**src/rtl/dsm_ctrl_pkg.sv**
```systemverilog
// Shared definitions for the DSM transmit-chain control blocks.
//   sweep_state_t : states of the frequency-sweep sequencer
//   DSM_*_WIDTH   : default widths, kept in step with the dsm_core instantiation
package dsm_ctrl_pkg;

  localparam int DSM_STEP_WIDTH  = 32;  // ACC_FRAC_WIDTH + ACC_INT_WIDTH
  localparam int DSM_DWELL_WIDTH = 16;
  localparam int DSM_NPTS_WIDTH  = 12;

  typedef enum logic [1:0] {
    IDLE  = 2'd0,
    ISSUE = 2'd1,
    DWELL = 2'd2,
    DONE  = 2'd3
  } sweep_state_t;

endpackage

```
**src/rtl/dsm_dwell_timer.sv**
```systemverilog
// Loadable down-counter.
//   clk, rst_n  : clock, asynchronous active-low reset
//   load        : load load_value into the counter (wins over counting)
//   load_value  : interval length in cycles
//   expired     : high during the final cycle of a loaded interval
// A load of N keeps the timer running for N cycles; expired is high in the
// last of them. A load of 0 never expires, so callers skip the timer instead.
module dsm_dwell_timer
  import dsm_ctrl_pkg::*;
#(
  parameter int WIDTH = DSM_DWELL_WIDTH
) (
  input  logic             clk,
  input  logic             rst_n,
  input  logic             load,
  input  logic [WIDTH-1:0] load_value,
  output logic             expired
);

  logic [WIDTH-1:0] count_reg;

  always_ff @(posedge clk or negedge rst_n) begin
    if (!rst_n) begin
      count_reg <= '0;
    end else if (load) begin
      count_reg <= load_value;
    end else if (count_reg != '0) begin
      count_reg <= count_reg - WIDTH'(1);
    end
  end

  assign expired = (count_reg == WIDTH'(1));

endmodule

```
**src/rtl/dsm_sweep_ctrl.sv**
```systemverilog
// Frequency-sweep sequencer feeding nco_step beats to the I/Q NCO pair.
//   aclk, arst_n        : clock, asynchronous active-low reset
//   cfg_*               : sweep setup, captured into shadow registers on start
//   start, abort        : level-sampled control requests
//   m_axis_step_*       : step stream to the NCOs (tvalid/tdata held until tready)
//   dither_enable       : chain dither, updated only on an accepted start
//   busy, done          : status; done pulses one cycle at sweep completion
//   point_idx           : index of the point currently issued or dwelling
module dsm_sweep_ctrl
  import dsm_ctrl_pkg::*;
#(
  parameter int STEP_WIDTH  = DSM_STEP_WIDTH,
  parameter int DWELL_WIDTH = DSM_DWELL_WIDTH,
  parameter int NPTS_WIDTH  = DSM_NPTS_WIDTH
) (
  input  logic                   aclk,
  input  logic                   arst_n,
  input  logic [STEP_WIDTH-1:0]  cfg_start_step,
  input  logic [STEP_WIDTH-1:0]  cfg_delta_step,
  input  logic [NPTS_WIDTH-1:0]  cfg_num_points,
  input  logic [DWELL_WIDTH-1:0] cfg_dwell,
  input  logic                   cfg_dither,
  input  logic                   cfg_loop,
  input  logic                   start,
  input  logic                   abort,
  output logic [STEP_WIDTH-1:0]  m_axis_step_tdata,
  output logic                   m_axis_step_tvalid,
  input  logic                   m_axis_step_tready,
  output logic                   dither_enable,
  output logic                   busy,
  output logic                   done,
  output logic [NPTS_WIDTH-1:0]  point_idx
);

  sweep_state_t state_reg, state_next;

  logic [STEP_WIDTH-1:0]  sh_start_reg;
  logic [STEP_WIDTH-1:0]  sh_delta_reg;
  logic [NPTS_WIDTH-1:0]  sh_num_reg;
  logic [DWELL_WIDTH-1:0] sh_dwell_reg;
  logic                   sh_loop_reg;

  logic [STEP_WIDTH-1:0]  step_reg;
  logic [NPTS_WIDTH-1:0]  point_idx_reg;
  logic                   dither_reg;
  // Abort seen while a beat is stalled; the beat must still complete.
  logic                   abort_pend_reg, abort_pend_next;

  logic load_cfg, advance, reload, timer_load, timer_expired, last_point;

  assign last_point = (point_idx_reg == sh_num_reg - NPTS_WIDTH'(1));

  dsm_dwell_timer #(.WIDTH(DWELL_WIDTH)) u_dwell_timer (
    .clk        (aclk),
    .rst_n      (arst_n),
    .load       (timer_load),
    .load_value (sh_dwell_reg),
    .expired    (timer_expired)
  );

  // State register
  always_ff @(posedge aclk or negedge arst_n) begin
    if (!arst_n) begin
      state_reg      <= IDLE;
      abort_pend_reg <= 1'b0;
    end else begin
      state_reg      <= state_next;
      abort_pend_reg <= abort_pend_next;
    end
  end

  // Next-state and datapath strobes
  always_comb begin
    state_next      = state_reg;
    abort_pend_next = abort_pend_reg;
    load_cfg        = 1'b0;
    advance         = 1'b0;
    reload          = 1'b0;
    timer_load      = 1'b0;
    case (state_reg)
      IDLE: begin
        abort_pend_next = 1'b0;
        if (start && !abort) begin
          load_cfg   = 1'b1;
          state_next = (cfg_num_points == '0) ? DONE : ISSUE;
        end
      end
      ISSUE: begin
        if (m_axis_step_tready) begin
          if (abort || abort_pend_reg) begin
            state_next = IDLE;
          end else if (sh_dwell_reg != '0) begin
            timer_load = 1'b1;
            state_next = DWELL;
          end else if (last_point) begin
            // Zero dwell: take the dwell-exit path straight away.
            state_next = DONE;
          end else begin
            advance    = 1'b1;
            state_next = ISSUE;
          end
        end else if (abort) begin
          abort_pend_next = 1'b1;
        end
      end
      DWELL: begin
        if (abort) begin
          state_next = IDLE;
        end else if (timer_expired) begin
          if (last_point) begin
            state_next = DONE;
          end else begin
            advance    = 1'b1;
            state_next = ISSUE;
          end
        end
      end
      DONE: begin
        if (abort) begin
          state_next = IDLE;
        end else if (sh_loop_reg && (sh_num_reg != '0)) begin
          reload     = 1'b1;
          state_next = ISSUE;
        end else begin
          state_next = IDLE;
        end
      end
      default: state_next = IDLE;
    endcase
  end

  // Shadow configuration and sweep datapath
  always_ff @(posedge aclk or negedge arst_n) begin
    if (!arst_n) begin
      sh_start_reg  <= '0;
      sh_delta_reg  <= '0;
      sh_num_reg    <= '0;
      sh_dwell_reg  <= '0;
      sh_loop_reg   <= 1'b0;
      step_reg      <= '0;
      point_idx_reg <= '0;
      dither_reg    <= 1'b0;
    end else if (load_cfg) begin
      sh_start_reg  <= cfg_start_step;
      sh_delta_reg  <= cfg_delta_step;
      sh_num_reg    <= cfg_num_points;
      sh_dwell_reg  <= cfg_dwell;
      sh_loop_reg   <= cfg_loop;
      step_reg      <= cfg_start_step;
      point_idx_reg <= '0;
      dither_reg    <= cfg_dither;
    end else if (reload) begin
      step_reg      <= sh_start_reg;
      point_idx_reg <= '0;
    end else if (advance) begin
      // Modulo 2^STEP_WIDTH; wrap-around is intended.
      step_reg      <= step_reg + sh_delta_reg;
      point_idx_reg <= point_idx_reg + NPTS_WIDTH'(1);
    end
  end

  // Outputs, decoded from registers only
  always_comb begin
    m_axis_step_tvalid = (state_reg == ISSUE);
    busy               = (state_reg != IDLE);
    done               = (state_reg == DONE);
    m_axis_step_tdata  = step_reg;
    point_idx          = point_idx_reg;
    dither_enable      = dither_reg;
  end

endmodule

```
**config.mk**
```make
export PLATFORM = ihp-sg13g2
export DESIGN_NAME = dsm_sweep_ctrl
export DESIGN_NICKNAME = d
export VERILOG_FILES = /design/src/rtl/dsm_ctrl_pkg.sv /design/src/rtl/dsm_dwell_timer.sv /design/src/rtl/dsm_sweep_ctrl.sv
export SDC_FILE = /design/constraint.sdc
export NUM_CORES = 1
export LEC_CHECK = 0
export ABC_AREA = 1
export BUFFER_PORTS_ARGS = -buffer_cell sg13g2_buf_1
export CAP_MARGIN = 0
export CORE_UTILIZATION = 62
export CTS_CLUSTER_SIZE = 7
export DETAILED_ROUTE_END_ITERATION = 8
export PLACE_DENSITY = 0.91
export SLEW_MARGIN = 10
export SYNTH_ARGS = -nofsm -noshare
export SYNTH_HDL_FRONTEND = slang
export SYNTH_HIERARCHICAL = 1
export SYNTH_SLANG_ARGS = --single-unit
```
**constraint.sdc**
```tcl
create_clock -name aclk -period 5.4 [get_ports aclk]
set_input_delay 1.08 -clock aclk [delete_from_list [all_inputs] [get_ports aclk]]
set_output_delay 1.08 -clock aclk [all_outputs]
set_load 0.005 [all_outputs]
```
# Word-level counts from Yosys, hierarchy flattened
# Index checks and enable logic that the tools add are counted.
# op_classes
add_sub_neg	4
eq_ne	10
n_mux	38
reduce_logical	15
# ops
op	count
$mux 32	3
$mux 12	3
$add 32x32->32	1
$mux 16	2
$reduce_bool 16->1	2
$mux 1	19
$eq 16x1->1 const B	1
$mux 2	8
$sub 16x1->16 const B	1
$add 12x1->12 const B	1
$eq 12x12->1	1
$logic_not 12->1	1
$reduce_bool 12->1	1
$sub 12x1->12 const B	1
$pmux 2 s4	1
$ne 2x2->1 const B	3
$reduce_and 3->1	2
$reduce_bool 2->1	3
$eq 2x2->1 const B	2
$pmux 1 s2	2
$ne 3x3->1 const B	1
$reduce_bool 3->1	1
$eq 2x1->1 const B	1
$logic_and 1x1->1	2
other kinds (4)	4
# totals
ff_bits	157
inputBits	99
out_inout_bits	48
wordCells	78

# Depth between registers and ports, before layout
# Gate-level depths: netlist (run 1).
# depth
ltp_word	10
depth_mapped	36

# By module
# Netlist (run 1), hierarchy kept.
# by_module_without_submodules
mod	instances	cells_each	area_per_inst_um2	seq_area_each_um2
dsm_sweep_ctrl	1	895	13765.1	6907.4
dsm_dwell_timer	1	127	1769.0	783.8

# Worst setup path after synthesis (run 1)
# No wires, ideal clock.
# synth_path
kind	register to register
from	register step_reg[0] (netlist: m_axis_step_tdata[0])
to	register step_reg[30] (netlist: m_axis_step_tdata[30])
arrival_time_ns	2.769
required_time_ns	5.278
path_slack_ns	2.509
path_stages_with_launch	37
path_buffers	0
path_cell_list	dfrbpq_1 > nand2_2 > o21ai_1 > nand2_2 > nand2_2 > nand3_1 > nand2_2 > nand2_2 > nand2_2 > nand3_1 > nand2_2 > nand3_1 > nand2_2 > nand3_1 > nand2_2 > nand3_1 > nand2_2 > nand3_1 > nand2_2 > nand3_1 > nand2_2 > nand3_1 > nand2_2 > nand3_1 > nand2_2 > nand3_1 > nand2_2 > nand3_1 > nand2_2 > nand3_1 > nand2_1 > nand2_2 > nand2b_2 > nor2_1 > nand3b_1 > nand2_1 > a21oi_2
# synth_between
elab_chain_len	4
# synth_rtl
item	line_no	text
from (decl)	dsm_sweep_ctrl.sv:43	logic [STEP_WIDTH-1:0] step_reg;
from (signal assigned)	dsm_sweep_ctrl.sv:149	step_reg <= cfg_start_step;
from (signal assigned)	dsm_sweep_ctrl.sv:153	step_reg <= sh_start_reg;
from (signal assigned)	dsm_sweep_ctrl.sv:157	step_reg <= step_reg + sh_delta_reg;
$add 32x32->32	dsm_sweep_ctrl.sv:157	
$mux 32	dsm_sweep_ctrl.sv:155	end else if (advance) begin
$mux 32	dsm_sweep_ctrl.sv:152	end else if (reload) begin
$mux 32	dsm_sweep_ctrl.sv:143	end else if (load_cfg) begin
# No other way between the ends. The select of a mux whose other input is x is not followed.
# A chain may end at the register's enable or synchronous reset.

# Final worst setup path (run 1)
# layout_path
from	register step_reg[0] (netlist: m_axis_step_tdata[0])
to	register step_reg[31] (netlist: m_axis_step_tdata[31])
# The elaborated chain is that of the path after synthesis.

==> flow_metrics.py, run 1 <==
metrics = {
    "timing": {
        "slew_violations": 0,
        "whs_ns": 0.293,
        "finalSetupTns_ns": 0,
        "post-route-period-util_pct": 65.8,
        "worst_pin_slew_ns": 0.392,
        "hold_viol": 0,
        "rsz0062_at_grt": "false",
        "fin_skew_ns": 0.00534,
        "setup_violations": 0,
        "clock.fmax_mhz": 282,
        "drv_fanout": 1,
        "layout_min_cycle_time_ns": 3.55,
        "max_slew_margin_pct": 84.4,
    },
    "worst_setup_path": {
        "rrSetupSlack_ns": 1.85,
        "cp_max_fo": 4,
        "reg2reg_depth": 36,
        "critPathRequiredTime_ns": 5.64,
        "critPathTopFamily": "simple AND/OR/NAND/NOR gates",
        "slowest_delay_ns": 0.22,
        "r2r_end": "m_axis_step_tdata[31]",
        "crit_buf_inv": 0,
        "crit_cells": 36,
        "r2r_start": "m_axis_step_tdata[0]",
        "worstPathArrival_ns": 3.79,
        "worstSetupEndpointType": "flip-flop",
        "critPathSlowestCell": "dfrbpq_1",
        "critPathKind": "flip-flop to flip-flop",
        "cp-start-kind": "flip-flop",
        "cpMostUsedCell": "nand2_2",
    },
    "floorplan": {
        "floorplan.initialDensity_pct": 63.5,
        "die_area_um2": 37400,
        "pin_count": 147,
        "die_w_um": 193,
        "nWellTaps": 0,
        "core.rowCount": 41,
        "die_height_um": 193,
        "core_area_um2": 24500,
    },
    "global_routing": {
        "first_global_vias": 7542,
        "grt_max_degree": 17,
        "grt-ovfl-total": 0,
        "grt_first_pass_wirelength_um": 47800,
        "antenna_found_initial": 0,
        "grt_usage_pct": 10.8,
    },
    "yosys": {
        "synthSimpleGateAreaFrac_pct": 19.0,
        "synth_comb_area_leader": "simple AND/OR/NAND/NOR gates",
        "ys_warn_count": 4,
        "synth_compound_area_share_pct": 13.9,
        "postSynthNetCount": 1121,
        "syn_inst": 1022,
        "synth_xor_area_share_pct": 5.89,
        "ys_ff_latch": 157,
        "ys_types": 32,
        "ys.flop_type": "dfrbpq_1",
        "yosys-mux-area-fraction_pct": 4.56,
        "syn_area_um2": 15500,
        "syn_avg_cell_area_um2": 15.2,
        "synth_seq_area_share_pct": 49.5,
    },
    "layout": {
        "drive_above_1_share_pct": 6.51,
        "areaGrowthSynthToFinish_pct": 18.2,
        "fin_area_um2": 18400,
        "final_cells": 1259,
        "nets": 1357,
        "utilization_pct": 75.0,
        "layout_commonest_cell": "buf_1",
        "layout_common_cells": "225 x buf_1, 157 x dfrbpq_1, 143 x inv_1",
        "n_antenna_cell": 0,
        "fillers": 1043,
    },
    "outcome": {
        "status": "complete, but fails checks",
        "failed_checks": "max-fanout violations",
    },
    "pwr": {
        "power.density_nw_per_um2": 301,
        "cell_internal_pwr_w": 0.00396,
        "swShare_pct": 28.4,
        "seqPwrFrac_pct": 46.2,
        "pwr-share-clk_pct": 22.9,
        "power_leakage_nw": 516,
        "combPwrFrac_pct": 30.9,
        "switchingPower_w": 0.00157,
        "ir_worst_vdd_v": 0.00530,
    },
    "route": {
        "drc": 0,
        "top_layer_used": "Metal5",
        "metal3_length_um": 13400,
        "ant_nets": 0,
        "dr.pass1.iters": 5,
        "vias": 7584,
        "viasPerCell": 6.02,
        "postRouteWirelength_um": 30100,
        "drtIter0Drc": 388,
        "avgRoutedWirePerCell_um": 23.9,
        "wl_metal2_um": 15400,
        "metal4WireLength_um": 1360,
    },
    "clock_network": {
        "cts_buffers": 49,
        "clk_transition_reported_paths_ns": 0.02,
        "cts_tree": "built",
        "clockBufferDepth": 3,
        "clockRootBuffer": "buf_8",
        "cts_resized": 0,
        "clk_latency_ns": 0.37,
        "numClockSinks": 157,
        "hold_buffers": 0,
        "htreeDepth": 5,
        "cts_setup_buffers": 0,
    },
    "hold_path": {
        "hold_path.startpoint": "u_dwell_timer/count_reg[15]",
        "hold_depth": 2,
        "hold_path_class": "flip-flop to flip-flop",
        "holdPathEnd": "u_dwell_timer/count_reg[15]",
    },
    "placed_design": {
        "dp_hpwl_um": 23500,
        "placed_cells_incl_taps": 1207,
        "post_dp_cell_area_um2": 16800,
        "gp_congestion": 0.545,
        "io_buffers": 146,
    },
    "flow_run": {
        "cap_violations": 0,
    },
}
logic make-up (layout without fill, tap and decap cells):
group / after synthesis / after routing
buffers and inverters: 182 / 419
XOR/XNOR: 63 / 63
flip-flops: 157 / 157
AND/OR/NAND/NOR: 352 / 352
AO/OA/AOI/OAI: 229 / 229
multiplexers: 39 / 39
worst max path at each step:
stage | startpoint | to
after floorplan | m_axis_step_tdata[0] | m_axis_step_tdata[30]
after CTS | m_axis_step_tdata[0] | m_axis_step_tdata[31]
final | m_axis_step_tdata[0] | m_axis_step_tdata[31]
after detailed placement | m_axis_step_tdata[0] | m_axis_step_tdata[30]
after global routing | m_axis_step_tdata[0] | m_axis_step_tdata[31]
after global placement | m_axis_step_tdata[0] | m_axis_step_tdata[30]
stage by stage:
| stage | setup WS (ns) | total power (W) |
|---|---|---|
| 2_1_floorplan | 2.51 | 0.00379 |
| 3_3_place_gp | 2.19 | 0.00416 |
| 3_5_place_dp | 1.95 | 0.00423 |
| 4_1_cts | 1.87 | 0.00553 |
| 5_1_grt | 1.41 | 0.00583 |
| 6_report | 1.85 | 0.00553 |
power by group through the flow:
stage	Combinational, W	Sequential [W]	Clock (W)
floorplan	0.00129	0.00250	0
global placement	0.00161	0.00255	0
detailed placement	0.00167	0.00256	0
CTS	0.00170	0.00255	0.00127
global route	0.00191	0.00260	0.00132
finish	0.00171	0.00255	0.00127
cell usage after synthesis (21+ instances only):
| library cell | number | area [µm²] |
|---|---|---|
| a21oi_1 | 91 | 826 |
| buf_1 | 37 | 269 |
| dfrbpq_1 | 157 | 7690 |
| inv_1 | 140 | 762 |
| mux2_1 | 39 | 708 |
| nand2_1 | 131 | 951 |
| nand2_2 | 23 | 250 |
| nand3_1 | 32 | 290 |
| nor2_1 | 70 | 508 |
| nor2b_1 | 40 | 363 |
| o21ai_1 | 106 | 962 |
| xnor2_1 | 42 | 610 |
| xor2_1 | 21 | 305 |
routing by layer:
layer,up-vias,GRT usage [%]
Metal2,3398,27.1
Metal1,3940,-
Metal4,4,0.309
Metal3,242,17.0
Metal5,-,0
worst min-delay path, delay by kind of cell (launching register included):
family           cells  cell delay (ns)
DFF                  1             0.18
and+or+nand+nor      2             0.08
cell type report:
type | count | area, µm² | share of cell area [%]
sequential | 157 | 7690 | 41.9
multi-input combinational | 683 | 6730 | 36.7
timing repair buffer | 225 | 1630 | 8.90
clock buffer | 49 | 1500 | 8.19
inverter | 142 | 780 | 4.25
clock inverter | 3 | 16.3 | 0.0890
No activity file was read; power rests on OpenSTA's default activity.
==> inputs of run 2 (changes only) <==
--- a/config.mk
+++ b/config.mk
@@ -5,13 +5,13 @@
 export SDC_FILE = /design/constraint.sdc
 export NUM_CORES = 1
 export LEC_CHECK = 0
-export ABC_AREA = 1
+export ABC_AREA = 0
 export BUFFER_PORTS_ARGS = -buffer_cell sg13g2_buf_1
 export CAP_MARGIN = 0
-export CORE_UTILIZATION = 62
+export CORE_UTILIZATION = 58
 export CTS_CLUSTER_SIZE = 7
 export DETAILED_ROUTE_END_ITERATION = 8
-export PLACE_DENSITY = 0.91
+export PLACE_DENSITY = 0.85
 export SLEW_MARGIN = 10
 export SYNTH_ARGS = -nofsm -noshare
 export SYNTH_HDL_FRONTEND = slang
==> constraint.sdc (replaced) <==
create_clock -name aclk -period 3.6 [get_ports aclk]
set_input_delay 0.72 -clock aclk [delete_from_list [all_inputs] [get_ports aclk]]
set_output_delay 0.72 -clock aclk [all_outputs]
set_load 0.005 [all_outputs]
==> run 2 against run 1 <==
Compared with the run above: core utilization fell by 8.6 points; area after synthesis increased by 11%; global-route usage is 0.25 points higher; sequential cell count is the same; non-clock buffer count shrank 2; register-to-register slack got worse by 0.67 ns; the run still ends with max-fanout violations unresolved; wire length increased by 18%; first-iteration DRC count grew 48%; clock-buffer cell count is the same.
==> flow_metrics.py, run 2 <==
metrics = {
    "worst_setup_path": {
        "critPathRequiredTime_ns": 3.85,
        "reg2reg_depth": 11,
        "worstPathArrival_ns": 2.67,
        "critPathKind": "flip-flop to flip-flop",
        "worstSetupEndpointType": "flip-flop",
        "cp_max_fo": 8,
        "rrSetupSlack_ns": 1.18,
        "cp-start-kind": "flip-flop",
    },
    "layout": {
        "layout_common_cells": "222 x buf_1, 157 x dfrbpq_1, 96 x mux2_1",
        "layout_commonest_cell": "buf_1",
        "fin_area_um2": 19400,
        "drive_above_1_share_pct": 5.23,
        "utilization_pct": 66.4,
        "n_antenna_cell": 0,
        "nets": 1322,
        "areaGrowthSynthToFinish_pct": 12.8,
        "final_cells": 1224,
    },
    "yosys": {
        "synth_compound_area_share_pct": 14.1,
        "synth.top_cell.area_share_pct": 44.8,
        "synth_seq_area_share_pct": 44.8,
        "yosys-mux-area-fraction_pct": 10.1,
        "ys_types": 37,
        "syn_inst": 1030,
        "syn_area_um2": 17200,
        "ys_ff_latch": 157,
        "synth_most_common_cell": "dfrbpq_1",
        "ys_warn_count": 4,
        "synthTopCellsByArea": "dfrbpq_1 45%, mux2_1 10%, o21ai_1 4.9%",
        "syn_avg_cell_area_um2": 16.7,
        "synth_xor_area_share_pct": 5.83,
        "postSynthNetCount": 1129,
        "synth_top_cell_by_area": "dfrbpq_1",
        "ys.flop_type": "dfrbpq_1",
        "synthSimpleGateAreaFrac_pct": 18.2,
        "synth_comb_area_leader": "simple AND/OR/NAND/NOR gates",
        "yosys-top-cells-count": "157 x dfrbpq_1, 96 x mux2_1, 92 x o21ai_1, 88 x nand2_1, 72 x nor2_1",
    },
    "floorplan": {
        "die_area_um2": 42900,
        "die_w_um": 207,
        "core.rowCount": 45,
        "floorplan.initialDensity_pct": 58.9,
        "die_height_um": 207,
        "nWellTaps": 0,
        "pin_count": 147,
        "core_area_um2": 29100,
    },
    "route": {
        "drtIter0Drc": 574,
        "vias": 8211,
        "metal3_length_um": 15800,
        "dr.pass1.iters": 5,
        "viasPerCell": 6.71,
        "metal4WireLength_um": 1620,
        "avgRoutedWirePerCell_um": 29.0,
        "wl_metal2_um": 18200,
        "drc": 0,
        "postRouteWirelength_um": 35500,
        "ant_nets": 0,
        "top_layer_used": "Metal5",
    },
    "placed_design": {
        "dp_hpwl_um": 27600,
        "gp_congestion": 0.532,
        "post_dp_cell_area_um2": 17800,
        "placed_cells_incl_taps": 1172,
        "io_buffers": 146,
    },
    "timing": {
        "rsz0062_at_grt": "false",
        "worst_pin_slew_ns": 0.406,
        "whs_ns": 0.290,
        "fin_skew_ns": 0.00819,
        "max_slew_margin_pct": 83.8,
        "clock.fmax_mhz": 413,
        "finalSetupTns_ns": 0,
        "layout_min_cycle_time_ns": 2.42,
        "post-route-period-util_pct": 67.2,
        "slew_violations": 0,
        "hold_viol": 0,
        "drv_fanout": 1,
        "setup_violations": 0,
    },
    "clock_network": {
        "hold_buffers": 0,
        "clk_latency_ns": 0.37,
        "clockBufferDepth": 3,
        "cts_tree": "built",
        "cts_buffers": 49,
        "numClockSinks": 157,
        "clockRootBuffer": "buf_8",
        "htreeDepth": 5,
        "cts_resized": 0,
        "clk_transition_reported_paths_ns": 0.03,
        "cts_setup_buffers": 0,
    },
    "pwr": {
        "ir_worst_vdd_v": 0.00904,
        "power.density_nw_per_um2": 459,
        "power_leakage_nw": 741,
    },
    "outcome": {
        "failed_checks": "max-fanout violations",
        "status": "complete, but fails checks",
    },
    "flow_run": {
        "cap_violations": 0,
    },
    "global_routing": {
        "grt_max_degree": 17,
        "grt-ovfl-total": 0,
        "grt_first_pass_wirelength_um": 55600,
        "antenna_found_initial": 0,
        "first_global_vias": 8303,
        "grt_usage_pct": 11.1,
    },
    "hold_path": {
        "hold_path_class": "flip-flop to flip-flop",
        "hold_depth": 2,
    },
}
==> run 2: cell types whose count changed after synthesis, moves of 22 or more <==
| cell | change |
|---|---|
| nand2_2 | -22 |
| mux2_1 | +57 |
| inv_1 | -95 |
| and2_1 | +27 |
| nor2b_1 | -26 |
| nand2_1 | -43 |
| a21oi_1 | -27 |
| a221oi_1 | +33 |
==> run 2: cell type report <==
class | count | area [µm²]
inverter | 46 | 252
multi-input combinational | 746 | 8280
sequential | 157 | 7690
clock buffer | 49 | 1500
clock inverter | 3 | 16.3
fill | 1400 | 9780
timing repair buffer | 223 | 1620
==> run 2: where the power goes <==
part,total [W],switching [W],internal [W]
Clock,0.00191,0.000591,0.00132
Combinational,0.00295,0.00153,0.00142
Sequential,0.00402,0.000575,0.00344
==> run 2: per-layer routing <==
layer,vias up,track usage [%]
Metal2,3792,27.7
Metal4,2,0.467
Metal3,309,17.3
Metal5,-,0
Metal1,4108,-
==> run 2: per-stage QoR <==
step | power [W] | setup slack, ns
floorplan | 0.00631 | 1.73
global placement | 0.00678 | 1.29
detailed placement | 0.00690 | 1.19
CTS | 0.00886 | 1.17
global route | 0.00935 | 0.934
finish | 0.00888 | 1.18
==> run 2: final timing paths <==
path / start / end
max reg2reg: sh_num_reg[0] / m_axis_step_tdata[0]
max: sh_num_reg[0] / m_axis_step_tdata[0]
min in group asynchronous: arst_n / sh_start_reg[22]
min reg2reg: sh_start_reg[31] / sh_start_reg[31]
min: sh_start_reg[31] / sh_start_reg[31]
max in group asynchronous: arst_n / sh_dwell_reg[8]
==> run 2: kinds of logic after synthesis <==
group | count (synthesis)
simple gates | 349
compound gates | 232
flops | 157
buf+inv | 127
mux | 96
xor+xnor | 69
==> run 2: worst max-delay path: stages, from the launching register on <==
cell and delay (ns):
dfrbpq_1 0.22, nor4_2 0.26, nand4_1 0.28, mux2_1 0.20
mux2_1 0.10, nand4_1 0.16, and2_1 0.19, nor2_1 0.12
buf_1 0.20, buf_1 0.18, buf_1 0.20, mux2_1 0.19
